Note: the PDK is modified. The flow below ran on IHP SG13G2 with a modified .lib file, in which the cells' delays, pin capacitances and power were randomly rescaled. The results are therefore not those of the original IHP SG13G2. The other PDK files (.lef, .gds, wire RC) are unchanged.

$ cat config.mk
export PLATFORM = ihp-sg13g2
export DESIGN_NAME = frame_sequencer
export DESIGN_NICKNAME = d
export VERILOG_FILES = /design/src/rtl/frame_sequencer.sv
export SDC_FILE = /design/constraint.sdc
export NUM_CORES = 1
export LEC_CHECK = 0
export BUFFER_PORTS_ARGS = -buffer_cell sg13g2_buf_2
export CAP_MARGIN = 25
export CORE_UTILIZATION = 52
export CTS_BUF_LIST = sg13g2_buf_4 sg13g2_buf_8
export CTS_CLUSTER_SIZE = 4
export DETAILED_ROUTE_END_ITERATION = 8
export LIB_FILES = /design/modified/sg13g2_stdcell_typ_1p20V_25C.lib
export PLACE_DENSITY = 0.78
export REMOVE_ABC_BUFFERS = 1
export SETUP_SLACK_MARGIN = 0.15
export SYNTH_ARGS = -nofsm -noshare
export SYNTH_HDL_FRONTEND = slang
export SYNTH_SLANG_ARGS = --single-unit
$ cat constraint.sdc
create_clock -name dsp_clk -period 1.25 [get_ports dsp_clk]
set_input_delay 0.125 -clock dsp_clk [delete_from_list [all_inputs] [get_ports dsp_clk]]
set_output_delay 0.125 -clock dsp_clk [all_outputs]
set_load 0.03 [all_outputs]
$ cat src/rtl/frame_sequencer.sv
// Frame sequencer: steps an instruction address through a per-frame program,
// one instruction per dsp_clk cycle. Tracks completed frames and overruns,
// and switches program banks only at frame boundaries.
module frame_sequencer #(
    parameter int unsigned PC_WIDTH  = 11,
    parameter int unsigned BANK_BITS = 1,
    parameter int unsigned CNT_WIDTH = 16,
    parameter int unsigned FREE_RUN  = 0
) (
    input  logic                          dsp_clk,
    input  logic                          reset_n,
    input  logic                          frame_start,
    input  logic [PC_WIDTH:0]             prog_len,
    input  logic [BANK_BITS-1:0]          bank_req,
    input  logic                          bank_load,
    output logic [BANK_BITS+PC_WIDTH-1:0] instr_addr,
    output logic                          run,
    output logic                          frame_done,
    output logic                          overrun,
    output logic [CNT_WIDTH-1:0]          frame_count,
    output logic [CNT_WIDTH-1:0]          overrun_count,
    output logic [BANK_BITS-1:0]          active_bank
);

    typedef enum logic [0:0] {StIdle, StRun} state_e;

    localparam bit                  FreeRun = (FREE_RUN != 0);
    localparam logic [PC_WIDTH-1:0] PcOne   = PC_WIDTH'(1);
    localparam logic [PC_WIDTH:0]   LenOne  = (PC_WIDTH + 1)'(1);
    localparam logic [PC_WIDTH:0]   LenZero = '0;
    localparam logic [CNT_WIDTH-1:0] CntOne = CNT_WIDTH'(1);
    localparam logic [CNT_WIDTH-1:0] CntMax = '1;

    state_e                state_q, state_d;
    logic [PC_WIDTH-1:0]   pc_q, pc_d;
    logic [PC_WIDTH:0]     len_q, len_d;
    logic [BANK_BITS-1:0]  bank_q, bank_d;
    logic [BANK_BITS-1:0]  pend_q, pend_d;
    logic                  done_q, done_d;
    logic                  ovr_q, ovr_d;
    logic [CNT_WIDTH-1:0]  fcnt_q, fcnt_d;
    logic [CNT_WIDTH-1:0]  ocnt_q, ocnt_d;

    logic                  at_last;
    logic                  start_evt;
    logic                  launch;
    logic                  count_inc;
    logic [BANK_BITS-1:0]  next_bank;

    // Frame-boundary decode: last instruction, start event and whether it launches a frame
    always_comb begin
        at_last   = (state_q == StRun) && ({1'b0, pc_q} == (len_q - LenOne));
        // In free-run mode the program end (or idling) stands in for frame_start
        if (FreeRun) begin
            start_evt = (state_q == StIdle) || at_last;
        end else begin
            start_evt = frame_start;
        end
        launch    = start_evt && (prog_len != LenZero);
        // Free-run counts only frames actually launched; otherwise every pulse counts
        count_inc = FreeRun ? launch : frame_start;
        // A bank_load coinciding with the start wins over the older pending request
        next_bank = bank_load ? bank_req : pend_q;
    end

    // Next-state logic for the sequencer FSM, counters and pulses
    always_comb begin
        state_d = state_q;
        pc_d    = pc_q;
        len_d   = len_q;
        bank_d  = bank_q;
        pend_d  = bank_load ? bank_req : pend_q;
        done_d  = 1'b0;
        ovr_d   = 1'b0;
        fcnt_d  = count_inc ? (fcnt_q + CntOne) : fcnt_q;
        ocnt_d  = ocnt_q;

        unique case (state_q)
            StIdle: begin
                if (launch) begin
                    state_d = StRun;
                    pc_d    = '0;
                    len_d   = prog_len;
                    bank_d  = next_bank;
                end
            end
            StRun: begin
                if (start_evt) begin
                    if (at_last) begin
                        done_d = 1'b1;
                    end else begin
                        ovr_d = 1'b1;
                        if (ocnt_q != CntMax) begin
                            ocnt_d = ocnt_q + CntOne;
                        end
                    end
                    if (launch) begin
                        pc_d   = '0;
                        len_d  = prog_len;
                        bank_d = next_bank;
                    end else begin
                        // Restart with an empty program: nothing to run, fall back to idle
                        state_d = StIdle;
                        pc_d    = '0;
                        len_d   = '0;
                    end
                end else if (at_last) begin
                    state_d = StIdle;
                    done_d  = 1'b1;
                end else begin
                    pc_d = pc_q + PcOne;
                end
            end
            default: state_d = StIdle;
        endcase
    end

    // State and output registers
    always_ff @(posedge dsp_clk or negedge reset_n) begin
        if (!reset_n) begin
            state_q <= StIdle;
            pc_q    <= '0;
            len_q   <= '0;
            bank_q  <= '0;
            pend_q  <= '0;
            done_q  <= 1'b0;
            ovr_q   <= 1'b0;
            fcnt_q  <= '0;
            ocnt_q  <= '0;
        end else begin
            state_q <= state_d;
            pc_q    <= pc_d;
            len_q   <= len_d;
            bank_q  <= bank_d;
            pend_q  <= pend_d;
            done_q  <= done_d;
            ovr_q   <= ovr_d;
            fcnt_q  <= fcnt_d;
            ocnt_q  <= ocnt_d;
        end
    end

    assign instr_addr    = {bank_q, pc_q};
    assign run           = (state_q == StRun);
    assign frame_done    = done_q;
    assign overrun       = ovr_q;
    assign frame_count   = fcnt_q;
    assign overrun_count = ocnt_q;
    assign active_bank   = bank_q;

endmodule

$ cat ihp-sg13g2_excerpts/config.mk
# From ihp-sg13g2/config.mk (excerpt)
# The design's config.mk overrides what is set with ?=.
export DONT_USE_CELLS += \
sg13g2_lgcp_1 \
sg13g2_sighold \
sg13g2_slgcp_1 \
sg13g2_dfrbp_2
export IO_PLACER_V ?= Metal2
export IO_PLACER_H ?= Metal3
export CORE_MARGIN ?= 17.5
export PLACE_DENSITY ?= 0.65
export MIN_ROUTING_LAYER    ?= Metal2
export MAX_ROUTING_LAYER    ?= Metal5
$ cat ihp-sg13g2_excerpts/tech.lef
# From ihp-sg13g2/lef/sg13g2_tech.lef (excerpt)
LAYER Metal2
  TYPE ROUTING ;
  DIRECTION VERTICAL ;
  PITCH 0.48 ;
  WIDTH 0.20 ;
END Metal2
LAYER Metal3
  TYPE ROUTING ;
  DIRECTION HORIZONTAL ;
  PITCH 0.42 ;
  WIDTH 0.20 ;
END Metal3
LAYER Metal4
  TYPE ROUTING ;
  DIRECTION VERTICAL ;
  PITCH 0.48 ;
  WIDTH 0.20 ;
END Metal4
LAYER Metal5
  TYPE ROUTING ;
  DIRECTION HORIZONTAL ;
  PITCH 0.42 ;
  WIDTH 0.20 ;
END Metal5
# From ihp-sg13g2/lef/sg13g2_stdcell.lef (excerpt)
SITE CoreSite
  CLASS CORE ;
  SIZE 0.48 BY 3.78 ;
END CoreSite
$ cat ihp-sg13g2_excerpts/setRC.tcl
# From ihp-sg13g2/setRC.tcl (excerpt)
# Resistance in kohm and capacitance in pF, per um of wire. Final timing uses extracted values instead.
set_layer_rc -layer Metal2 -resistance 2.53519E-03 -capacitance 1.69121E-04
set_layer_rc -layer Metal3 -resistance 1.54329E-03 -capacitance 1.82832E-04
set_layer_rc -layer Metal4 -resistance 6.31424E-04 -capacitance 1.66454E-04
set_layer_rc -layer Metal5 -resistance 6.84051E-04 -capacitance 8.57431E-05
set_wire_rc -signal -resistance 2.07259E-03 -capacitance 1.73072E-04
set_wire_rc -clock -resistance 2.48603E-03 -capacitance 1.44812E-04
$ cat ihp-sg13g2_excerpts/modified/cells.lib
/* modified .lib: these are not the original PDK's values */
/* Excerpt of the modified library that the flow read. It holds, for a selection of cell families,
   the type with the most instances after synthesis. It also covers part of the worst setup path
   after synthesis. Delay tables are given for some arcs of that path, cut to the rows and columns
   near its slews and loads. Where several tables fit an arc's edges, the slowest sets its delay;
   tables that set no delay on this path are left out. The other tables are samples, cut to their
   first index points. Other cells, attributes and tables are omitted. */
/* /design/modified/sg13g2_stdcell_typ_1p20V_25C.lib (modified) */
library (sg13g2_stdcell_typ_1p20V_25C) {
  delay_model : table_lookup;
  capacitive_load_unit (1,pf);
  leakage_power_unit : "1pW";
  time_unit : "1ns";
  voltage_unit : "1V";
  nom_voltage : 1.2;
  power_lut_template (POWER_7x7ds1) {
    variable_1 : input_transition_time;
    variable_2 : total_output_net_capacitance;
  }
  lu_table_template (TIMING_DELAY_7x7ds1) {
    variable_1 : input_net_transition;
    variable_2 : total_output_net_capacitance;
  }
  power_lut_template (passive_POWER_7x1ds1) {
    variable_1 : input_transition_time;
  }
  cell (sg13g2_a22oi_1) {
    area : 10.8486;
    cell_leakage_power : 168.027;
    pin (Y) {
      direction : "output";
      function : "!((A1*A2)+(B1*B2))";
      timing () {
        related_pin : "A1";
        timing_sense : negative_unate;
        timing_type : combinational;
        cell_rise (TIMING_DELAY_7x7ds1) {
          index_1 ("0.0186, 0.0966");
          index_2 ("0.001, 0.0234");
          values ( \
            "0.0486678, 0.166995", \
            "0.0738252, 0.19697" \
          );
        }
      }
    }
    pin (A1) {
      direction : "input";
      capacitance : 0.00328983;
      rise_capacitance : 0.0032654;
      fall_capacitance : 0.00331425;
    }
    pin (A2) {
      direction : "input";
      capacitance : 0.00328143;
      rise_capacitance : 0.00333588;
      fall_capacitance : 0.00322699;
    }
    pin (B1) {
      direction : "input";
      capacitance : 0.00322014;
      rise_capacitance : 0.00336555;
      fall_capacitance : 0.00307474;
    }
    pin (B2) {
      direction : "input";
      capacitance : 0.00319631;
      rise_capacitance : 0.00326352;
      fall_capacitance : 0.00312912;
    }
  }
  cell (sg13g2_and2_1) {
    area : 9.072;
    cell_leakage_power : 178.893;
    pin (X) {
      direction : "output";
      function : "(A*B)";
    }
    pin (A) {
      direction : "input";
      capacitance : 0.00200862;
      rise_capacitance : 0.00201005;
      fall_capacitance : 0.00200718;
    }
    pin (B) {
      direction : "input";
      capacitance : 0.00200353;
      rise_capacitance : 0.00204571;
      fall_capacitance : 0.00196136;
    }
  }
  cell (sg13g2_and4_1) {
    area : 14.5152;
    pin (X) {
      direction : "output";
      function : "(A*B*C*D)";
      timing () {
        related_pin : "D";
        timing_sense : positive_unate;
        timing_type : combinational;
        cell_rise (TIMING_DELAY_7x7ds1) {
          index_1 ("0.0186, 0.0966, 0.174");
          index_2 ("0.001, 0.0234");
          values ( \
            "0.149446, 0.238091", \
            "0.179352, 0.268407", \
            "0.201317, 0.291492" \
          );
        }
      }
    }
    pin (A) {
      direction : "input";
      capacitance : 0.00187212;
      rise_capacitance : 0.00186156;
      fall_capacitance : 0.00188268;
    }
    pin (B) {
      direction : "input";
      capacitance : 0.00197167;
      rise_capacitance : 0.00199891;
      fall_capacitance : 0.00194443;
    }
    pin (C) {
      direction : "input";
      capacitance : 0.00196804;
      rise_capacitance : 0.00200263;
      fall_capacitance : 0.00193345;
    }
    pin (D) {
      direction : "input";
      capacitance : 0.00197433;
      rise_capacitance : 0.00201637;
      fall_capacitance : 0.00193228;
    }
  }
  cell (sg13g2_buf_1) {
    area : 7.2576;
    cell_leakage_power : 133.484;
    pin (X) {
      direction : "output";
      function : "A";
      timing () {
        related_pin : "A";
        timing_sense : positive_unate;
        timing_type : combinational;
        cell_rise (TIMING_DELAY_7x7ds1) {
          index_1 ("0.0186, 0.0966");
          index_2 ("0.001, 0.0234");
          values ( \
            "0.0422458, 0.0980178", \
            "0.0705282, 0.126844" \
          );
        }
      }
    }
    pin (A) {
      direction : "input";
      capacitance : 0.00183335;
      rise_capacitance : 0.00185711;
      fall_capacitance : 0.00180958;
    }
  }
  cell (sg13g2_dfrbpq_1) {
    area : 48.9888;
    cell_leakage_power : 617.724;
    pin (Q) {
      direction : "output";
      function : "IQ";
      timing () {
        related_pin : "CLK";
        timing_sense : non_unate;
        timing_type : rising_edge;
        cell_rise (TIMING_DELAY_7x7ds1) {
          index_1 ("0.0186, 0.0966");
          index_2 ("0.039, 0.0648, 0.108");
          values ( \
            "0.299305, 0.380518, 0.515601", \
            "0.342541, 0.42335, 0.558522" \
          );
        }
      }
    }
    pin (CLK) {
      direction : "input";
      capacitance : 0.00279738;
      rise_capacitance : 0.00299904;
      fall_capacitance : 0.0025621;
      internal_power () {
        rise_power (passive_POWER_7x1ds1) {
          index_1 ("0.0186, 0.0966, 0.174");
          values ( \
            "0.0157969, 0.0152445, 0.0152823" \
          );
        }
      }
    }
    pin (D) {
      direction : "input";
      capacitance : 0.00143382;
      rise_capacitance : 0.00142363;
      fall_capacitance : 0.00144402;
    }
    pin (RESET_B) {
      direction : "input";
      capacitance : 0.00513753;
      rise_capacitance : 0.00514756;
      fall_capacitance : 0.00512916;
    }
    ff (IQ,IQN) {
      clear : "RESET_B'";
      clocked_on : "CLK";
      next_state : "D";
    }
  }
  cell (sg13g2_inv_1) {
    area : 5.4432;
    cell_leakage_power : 71.1936;
    pin (Y) {
      direction : "output";
      function : "!(A)";
      timing () {
        related_pin : "A";
        timing_sense : negative_unate;
        timing_type : combinational;
        cell_rise (TIMING_DELAY_7x7ds1) {
          index_1 ("0.0186, 0.0966");
          index_2 ("0.001, 0.0234, 0.039");
          values ( \
            "0.0127501, 0.0526361, 0.0794449", \
            "0.0246967, 0.078975, 0.106852" \
          );
        }
      }
    }
    pin (A) {
      direction : "input";
      capacitance : 0.0030395;
      rise_capacitance : 0.00309435;
      fall_capacitance : 0.00298465;
    }
  }
  cell (sg13g2_mux2_1) {
    area : 18.144;
    cell_leakage_power : 214.315;
    pin (X) {
      direction : "output";
      function : "(!S*A0)+(S*A1)";
      timing () {
        related_pin : "A0";
        timing_sense : positive_unate;
        timing_type : combinational;
        cell_rise (TIMING_DELAY_7x7ds1) {
          index_1 ("0.0186, 0.0966, 0.174");
          index_2 ("0.001, 0.0234, 0.039");
          values ( \
            "0.0676534, 0.128128, 0.16614", \
            "0.0980647, 0.158824, 0.196918", \
            "0.118759, 0.180283, 0.2185" \
          );
        }
      }
    }
    pin (A0) {
      direction : "input";
      capacitance : 0.00316983;
      rise_capacitance : 0.00321823;
      fall_capacitance : 0.00312141;
    }
    pin (A1) {
      direction : "input";
      capacitance : 0.00328846;
      rise_capacitance : 0.00333667;
      fall_capacitance : 0.00324024;
    }
    pin (S) {
      direction : "input";
      capacitance : 0.00575735;
      rise_capacitance : 0.00581011;
      fall_capacitance : 0.00570459;
    }
  }
  cell (sg13g2_nand2_1) {
    area : 7.2576;
    cell_leakage_power : 80.4331;
    pin (Y) {
      direction : "output";
      function : "!(A*B)";
      internal_power () {
        related_pin : "B";
        rise_power (POWER_7x7ds1) {
          index_1 ("0.0186, 0.0966, 0.174");
          index_2 ("0.001, 0.0234");
          values ( \
            "0.00341431, 0.00367255", \
            "0.00314729, 0.00343428", \
            "0.00335092, 0.00332634" \
          );
        }
      }
    }
    pin (A) {
      direction : "input";
      capacitance : 0.0024819;
      rise_capacitance : 0.00251777;
      fall_capacitance : 0.00244603;
    }
    pin (B) {
      direction : "input";
      capacitance : 0.00256118;
      rise_capacitance : 0.00266259;
      fall_capacitance : 0.00245977;
    }
  }
  cell (sg13g2_nand3_1) {
    area : 9.072;
    pin (Y) {
      direction : "output";
      function : "!(A*B*C)";
      timing () {
        related_pin : "C";
        timing_sense : negative_unate;
        timing_type : combinational;
        cell_fall (TIMING_DELAY_7x7ds1) {
          index_1 ("0.0186, 0.0966, 0.174");
          index_2 ("0.001, 0.0234, 0.039");
          values ( \
            "0.0485784, 0.163636, 0.242627", \
            "0.070459, 0.190199, 0.269612", \
            "0.0849056, 0.212656, 0.293116" \
          );
        }
      }
    }
    pin (A) {
      direction : "input";
      capacitance : 0.0024766;
      rise_capacitance : 0.00250754;
      fall_capacitance : 0.00244567;
    }
    pin (B) {
      direction : "input";
      capacitance : 0.00258816;
      rise_capacitance : 0.00267882;
      fall_capacitance : 0.0024975;
    }
    pin (C) {
      direction : "input";
      capacitance : 0.00256209;
      rise_capacitance : 0.00266621;
      fall_capacitance : 0.00245796;
    }
  }
  cell (sg13g2_nor2_1) {
    area : 7.2576;
    cell_leakage_power : 104.484;
    pin (Y) {
      direction : "output";
      function : "!(A+B)";
    }
    pin (A) {
      direction : "input";
      capacitance : 0.00255417;
      rise_capacitance : 0.00253023;
      fall_capacitance : 0.00257811;
    }
    pin (B) {
      direction : "input";
      capacitance : 0.00245201;
      rise_capacitance : 0.00251393;
      fall_capacitance : 0.00239009;
    }
  }
  cell (sg13g2_nor3_2) {
    area : 16.3296;
    pin (Y) {
      direction : "output";
      function : "!(A+B+C)";
      timing () {
        related_pin : "C";
        timing_sense : negative_unate;
        timing_type : combinational;
        cell_rise (TIMING_DELAY_7x7ds1) {
          index_1 ("0.0186, 0.0966, 0.174");
          index_2 ("0.001, 0.0468");
          values ( \
            "0.0300936, 0.164792", \
            "0.0451928, 0.183845", \
            "0.0544642, 0.203741" \
          );
        }
      }
    }
    pin (A) {
      direction : "input";
      capacitance : 0.00483814;
      rise_capacitance : 0.00478288;
      fall_capacitance : 0.00489339;
    }
    pin (B) {
      direction : "input";
      capacitance : 0.00483151;
      rise_capacitance : 0.00483013;
      fall_capacitance : 0.00483289;
    }
    pin (C) {
      direction : "input";
      capacitance : 0.00468035;
      rise_capacitance : 0.00482425;
      fall_capacitance : 0.00453645;
    }
  }
  cell (sg13g2_o21ai_1) {
    area : 9.072;
    cell_leakage_power : 215.288;
    pin (Y) {
      direction : "output";
      function : "!((A1+A2)*B1)";
      timing () {
        related_pin : "A1";
        timing_sense : negative_unate;
        timing_type : combinational;
        cell_rise (TIMING_DELAY_7x7ds1) {
          index_1 ("0.0186, 0.0966, 0.174");
          index_2 ("0.001, 0.0234");
          values ( \
            "0.0521364, 0.174429", \
            "0.0743717, 0.199705", \
            "0.0888295, 0.221337" \
          );
        }
      }
    }
    pin (A1) {
      direction : "input";
      capacitance : 0.00276467;
      rise_capacitance : 0.00284063;
      fall_capacitance : 0.00268871;
    }
    pin (A2) {
      direction : "input";
      capacitance : 0.00273929;
      rise_capacitance : 0.00289258;
      fall_capacitance : 0.002586;
    }
    pin (B1) {
      direction : "input";
      capacitance : 0.0026319;
      rise_capacitance : 0.00270569;
      fall_capacitance : 0.0025581;
    }
  }
  cell (sg13g2_or2_1) {
    area : 9.072;
    cell_leakage_power : 163.151;
    pin (X) {
      direction : "output";
      function : "(A+B)";
      timing () {
        related_pin : "A";
        timing_sense : positive_unate;
        timing_type : combinational;
        cell_rise (TIMING_DELAY_7x7ds1) {
          index_1 ("0.0186, 0.0966");
          index_2 ("0.001, 0.0234");
          values ( \
            "0.0428387, 0.0929792", \
            "0.0710831, 0.121621" \
          );
        }
      }
    }
    pin (A) {
      direction : "input";
      capacitance : 0.00232062;
      rise_capacitance : 0.00231174;
      fall_capacitance : 0.0023295;
    }
    pin (B) {
      direction : "input";
      capacitance : 0.00215929;
      rise_capacitance : 0.00220802;
      fall_capacitance : 0.00211055;
    }
  }
  cell (sg13g2_xnor2_1) {
    area : 14.5152;
    cell_leakage_power : 173.343;
    pin (Y) {
      direction : "output";
      function : "!(A^B)";
      timing () {
        related_pin : "B";
        timing_sense : positive_unate;
        timing_type : combinational;
        when : "A";
        cell_fall (TIMING_DELAY_7x7ds1) {
          index_1 ("0.0186, 0.0966");
          index_2 ("0.001, 0.0234");
          values ( \
            "0.0669041, 0.151767", \
            "0.0966809, 0.183788" \
          );
        }
      }
      internal_power () {
        related_pin : "B";
        rise_power (POWER_7x7ds1) {
          index_1 ("0.0186, 0.0966");
          index_2 ("0.001, 0.0234, 0.039");
          values ( \
            "0.0104206, 0.0103773, 0.0101409", \
            "0.00997889, 0.0101854, 0.0101352" \
          );
        }
      }
    }
    pin (A) {
      direction : "input";
      capacitance : 0.00550935;
      rise_capacitance : 0.00554188;
      fall_capacitance : 0.00547683;
    }
    pin (B) {
      direction : "input";
      capacitance : 0.00498654;
      rise_capacitance : 0.00500742;
      fall_capacitance : 0.00496567;
    }
  }
}
# results with the modified .lib
# Word level (Yosys, flattened, before mapping)
# Index checks and enable logic that the tools add are counted.
[op_classes]
addsub = 4
n_eq_ne = 5
muxes = 20
bitwise = 2
n_reduce_logical = 6
[op_table]
columns = ["op", "count"]
rows = [
  ["$mux 12", 3],
  ["$mux 11", 3],
  ["$add 16x1->16 const B", 2],
  ["$pmux 12 s2", 1],
  ["$pmux 11 s2", 1],
  ["$ne 16x16->1 const B", 1],
  ["$eq 11x12->1", 1],
  ["$reduce_bool 12->1", 1],
  ["$sub 12x1->12 const B", 1],
  ["$add 11x1->11 const B", 1],
  ["$mux 1", 10],
  ["$ne 2x2->1 const B", 2],
  ["$pmux 1 s2", 2],
  ["$reduce_and 2->1", 2],
  ["$reduce_and 4->1", 1],
  ["$ne 3x3->1 const B", 1],
  ["$logic_and 1x1->1", 2],
  ["$not 1->1", 2],
]
[word_totals]
register_bits = 60
in_bits = 17
output_inout_bits = 48
wordCells = 46

# Longest topological paths before layout
[depth]
ltp_word = 6
depth_mapped = 10
depth_no_buf = 7

# Least setup slack after synthesis
# OpenSTA, ideal clock, no wires.
[synth_timing]
path_type = "register to register"
startpoint = "register fcnt_q[0], in the netlist frame_count[0]"
endpoint = "register fcnt_q[15], in the netlist frame_count[15]"
arrival_time_ps = 1342
required_time_ps = 1108
slack_ps = -234
path_stages_with_launch = 8
path_buffers = 0
cell_sequence = "dfrbpq_1 -> nand4_1 -> nor3_2 -> and3_2 -> and4_1 -> and4_1 -> nand3_1 -> xnor2_1"
[synth_between]
elab_chain_cells = 1
[synth_rtl]
columns = ["item", "line", "text"]
rows = [
  ["start: declaration", "41", "logic [CNT_WIDTH-1:0] fcnt_q, fcnt_d;"],
  ["start signal: assignment", "138", "fcnt_q <= fcnt_d;"],
  ["$add 16x1->16", "75", "fcnt_d = count_inc ? (fcnt_q + CntOne) : fcnt_q;"],
]
# Every way passes these cells.
# A chain may end at the register's enable or synchronous reset.

# Worst setup path in the final report
[layout_timing]
startpoint = "register len_q[3]"
endpoint = "register pc_q[5]"
[layout_between]
elab_chain_cells = 5
[layout_rtl]
columns = ["item", "line", "text"]
rows = [
  ["start: declaration", "36", "logic [PC_WIDTH:0] len_q, len_d;"],
  ["start signal: assignment", "133", "len_q <= len_d;"],
  ["$sub 12x1->12", "52", "at_last = (state_q == StRun) && ({1'b0, pc_q} == (len_q - LenOne));"],
  ["$eq 11x12->1", "52", ""],
  ["$logic_and 1x1->1", "52", ""],
  ["$ne 3x3->1 (no source line)", "n/a", ""],
  ["$reduce_and 2->1 (no source line)", "n/a", ""],
  ["end signal: assignment", "132", "pc_q <= pc_d;"],
  ["end: declaration", "35", "logic [PC_WIDTH-1:0] pc_q, pc_d;"],
]
# Every way passes these cells.

# The excerpt's cells in the synthesized netlist
[synth_cells_by_type]
columns = ["cell_type", "count", "total_area_um2"]
rows = [
  ["dfrbpq_1", 60, 2939.3],
  ["nand2_1", 40, 290.3],
  ["xnor2_1", 28, 406.4],
  ["o21ai_1", 27, 244.9],
  ["inv_1", 19, 103.4],
  ["nor2_1", 16, 116.1],
  ["nand3_1", 15, 136.1],
  ["buf_1", 15, 108.9],
  ["and2_1", 10, 90.7],
  ["mux2_1", 9, 163.3],
  ["a22oi_1", 7, 75.9],
  ["and4_1", 6, 87.1],
  ["or2_1", 5, 45.4],
  ["nor3_2", 1, 16.3],
  ["other types (14)", 83, 903.6],
  ["all cells", 341, 5727.8],
]

# Slew, load and delay along the worst setup path after synthesis
# OpenSTA, ideal clock, no wires.
[synth_launch]
path_type = "register to register"
launch_clk_at_ns = 0.0000
[synth_path_arcs]
columns = ["cell_type", "pins", "edges", "input_transition_ns", "fanout", "load_pF", "arc_delay_ns"]
rows = [
  ["dfrbpq_1", "CLK to Q", "rise to rise", 0.0000, 5, 0.0432, 0.3023],
  ["nand4_1", "A to Y", "rise to fall", 0.2062, 3, 0.0119, 0.1771],
  ["nor3_2", "C to Y", "fall to rise", 0.1588, 3, 0.0098, 0.0810],
  ["and3_2", "C to X", "rise to rise", 0.0757, 4, 0.0125, 0.1811],
  ["and4_1", "D to X", "rise to rise", 0.0605, 4, 0.0125, 0.2110],
  ["and4_1", "D to X", "rise to rise", 0.0834, 3, 0.0104, 0.2118],
  ["nand3_1", "C to Y", "rise to fall", 0.0754, 1, 0.0050, 0.0855],
  ["xnor2_1", "B to Y", "fall to fall", 0.0798, 1, 0.0014, 0.0920],
]
[synth_path_end]
arrival_time_ns = 1.3417
required_time_ns = 1.1081
slack_ns = -0.2336

# results with the modified .lib
==> summary.txt <==
Cells and area
  – Fin util: 69.13%
  – Post-route cell area: 0.007383 sq mm
  – Layout net count: 509
  – Number of diodes: 0
  – Area Growth Syn to Fin: 28.89%
  – Share of layout cells above drive strength 1: 22.47%
  – Fill count: 512

Drt
  – Metal2 wire length: 6303 um
  – Vias per std cell: 5.854
  – Residual DRC: 0
  – Top sig layer: Metal4
  – ANT nets after route: 0
  – Metal4 wire length: 365 um
  – Metal3 Wirelength: 4650 um
  – DR pass1 iterations: 4
  – Post-Route WL: 11320 um
  – WL/cell: 22.91 um
  – Via Count: 2892
  – Initial DRC Count: 201

Clock tree
  – CTS tree: done
  – Worst-skew pair later-pin latency: 0.25 ns
  – Worst-path clk slew: 0.02 ns
  – Clock buffer depth: 2
  – Root Driver: buf_4
  – Sink Count: 60
  – CTS buffer count: 17
  – # H-tree levels: 4

STA
  – Period Utilization, post-route: 106.3%
  – Transition time of the tightest slew-check pin: 0.1694 ns
  – Setup Viol. Count Final: 25
  – RSZ-0062 raised after global routing: true
  – Max-fanout violation count: 1
  – Setup TNS: -0.9352 ns
  – Fin worst setup slack: -0.07885 ns
  – Fin crit period: 1.329 ns
  – Clk_skew: 0.006448 ns
  – Slew Limit Fails: 0
  – Final Hold Fails: 0
  – Rel. slew slack: 93.24%
  – FMAX: 0.7525 GHz

Die
  – Die area: 0.01959 sq mm
  – Initial Utilization: 53.64%
  – Tap Cells: 0
  – Die H: 140.0 um
  – Die width: 140.0 um
  – IO Count: 65
  – # rows: 27
  – Core ar.: 0.01068 sq mm

Worst setup path
  – Buf/Inv on CP: 4
  – Setup crit start kind: flip-flop
  – WP data arrival: 1.45 ns
  – Critical path cell sequence: buf_1 -> xor2_1 -> mux2_1 -> mux2_1 -> nor2_1 -> nand4_1 -> buf_2 -> buf_8 -> buf_8 -> a22oi_1 -> nand2b_1
  – Crit path capture type: flip-flop
  – Max incr delay on CP: 0.21 ns
  – Crit path max fanout: 5
  – Crit path max-delay family: buffers and inverters
  – Setup Crit Path Kind: reg2reg
  – Worst Path Required: 1.37 ns
  – Slowest CP cell: dfrbpq_2

Job
  – Number of max-cap violations: 0

Logic synthesis
  – Distinct cells, synth: 28
  – Post-synthesis sequential area ratio: 51.32%
  – FF+latch count, synth: 60
  – YS warnings: 1
  – Mapped Area: 0.005728 sq mm
  – Post-Syn Instances: 341
  – Main synth FF type: dfrbpq_1
  – Post-Syn Area per Cell: 16.80 sq um

Pwr
  – Cell Pwr Density: 1034 mW/mm^2
  – Maximum vdd drop: 0.009483 V
  – Leakage: 303.5 nW

Placed design
  – IO buf count: 64
  – Gpl congestion: 0.5416
  – Placed cell areas: 0.006690 sq mm
  – Post-DP HPWL: 8832 um

GRT
  – Global-route wire length before repair: 17990 um
  – Pin count of the biggest net entering global routing: 17
  – Vias in the first global route: 2872
  – All-Layer GR Usage: 8.200%
  – Initial antenna violation count: 0
  – Total grt overflow: 0

Min path
  – Worst hold path type: in2reg

Status
  – Outcome: finished, violations left
  – Failing checks: fanout limit, setup timing
per-layer routing:
layer / track usage, % / vias to the layer above
Metal3: 12.04 / 73
Metal5: 0 / -
Metal4: 0 / 0
Metal1: - / 1533
Metal2: 21.96 / 1286
power by group:
group / switching (mW) / internal, mW
logic: 0.666 / 0.679
clock network: 0.516 / 1.38
registers: 0.123 / 4.27
total: 1.31 / 6.33
metrics by stage:
stage               total power, mW  instances  hold WS [ns]  setup slack (ns)
global placement              5.681        457        0.2698          -0.02788
floorplan                     5.143        322        0.2004           -0.5187
CTS                           7.638        486     0.0006698          -0.05430
global route                  7.870        494    0.00007855           -0.1563
detailed placement            5.716        457        0.2702          -0.07046
finish                        7.632        494       0.02060          -0.07885
final cells by class:
class	instances	area [sq um]	area share, %
Multi-Input combinational cell	243	2586	35.02
Clock inverter	4	21.77	0.2949
Sequential cell	60	2941	39.84
Clock buffer	17	391.9	5.308
Inverter	19	103.4	1.401
Timing Repair Buffer	151	1339	18.14
logic make-up after synthesis:
kind of cell              share of synthesized area (%)
AOI/OAI and AO/OA                                 7.978
xor gates and xnor gates                          9.123
buffers and inverters                             4.340
DFF                                               51.32
muxes                                             2.851
and+or+nand+nor                                   24.39
sequential cells by signal (all words and copies together), names as in the netlist:
name	cells
frame_count	16
active_bank	1
run	1
frame_done	1
pc_q	11
overrun	1
pend_q	1
len_q	12
overrun_count	16
worst paths after layout:
kind	end	slack, ns	cells past startpoint	startpoint
worst max register to register	pc_q[5]	-0.08	11	len_q[3]
worst min register to register	overrun_count[15]	0.30	2	overrun_count[15]
worst min-delay path	len_q[8]	0.02	3	prog_len[8]
max in group asynchronous	overrun_count[12]	0.74	3	reset_n
min in group asynchronous	pend_q	0.08	1	reset_n
worst max-delay path	pc_q[5]	-0.08	11	len_q[3]
cells in the final DEF (no fill, tap or decap), types with 3 or more instances in the layout:
| master | count |
|---|---|
| xor2_1 | 8 |
| mux2_1 | 9 |
| buf_1 | 68 |
| nor3_1 | 14 |
| nand3_1 | 15 |
| nor2b_1 | 4 |
| nand3b_1 | 4 |
| or2_1 | 4 |
| and2_1 | 10 |
| and4_1 | 6 |
| nor4_1 | 5 |
| or3_1 | 3 |
| a221oi_1 | 5 |
| nand2b_1 | 8 |
| buf_8 | 21 |
| inv_1 | 23 |
| buf_2 | 75 |
| xnor2_1 | 28 |
| nor2_1 | 15 |
| nand2_1 | 36 |
| a22oi_1 | 7 |
| nand2_2 | 4 |
| a21oi_1 | 5 |
| o21ai_1 | 27 |
| nand4_1 | 15 |
| dfrbpq_1 | 59 |
cell usage after synthesis (8+ instances only):
cell	n	area [sq um]
and2_1	10	90.72
buf_1	15	108.9
dfrbpq_1	60	2939
inv_1	19	103.4
mux2_1	9	163.3
nand2_1	40	290.3
nand2b_1	8	72.58
nand3_1	15	136.1
nand4_1	15	163.3
nor2_1	16	116.1
nor3_1	14	127.0
o21ai_1	27	244.9
xnor2_1	28	406.4
xor2_1	8	116.1
worst min-delay path, delay by kind of cell:
kind | cells | cell delay [ns]
and+or+nand+nor | 1 | 0.03
buffers and inverters | 1 | 0.05
AOI/OAI and AO/OA | 1 | 0.03
repair_timing:
item	CTS	global route
hold buffers	0	2
setup buffers	8	6
hold endpoints to repair	0	2
pin swaps	21	7
endpoints found under the setup margin	34	36
gates resized for setup	23	5
(Power assumes the default switching activity.)
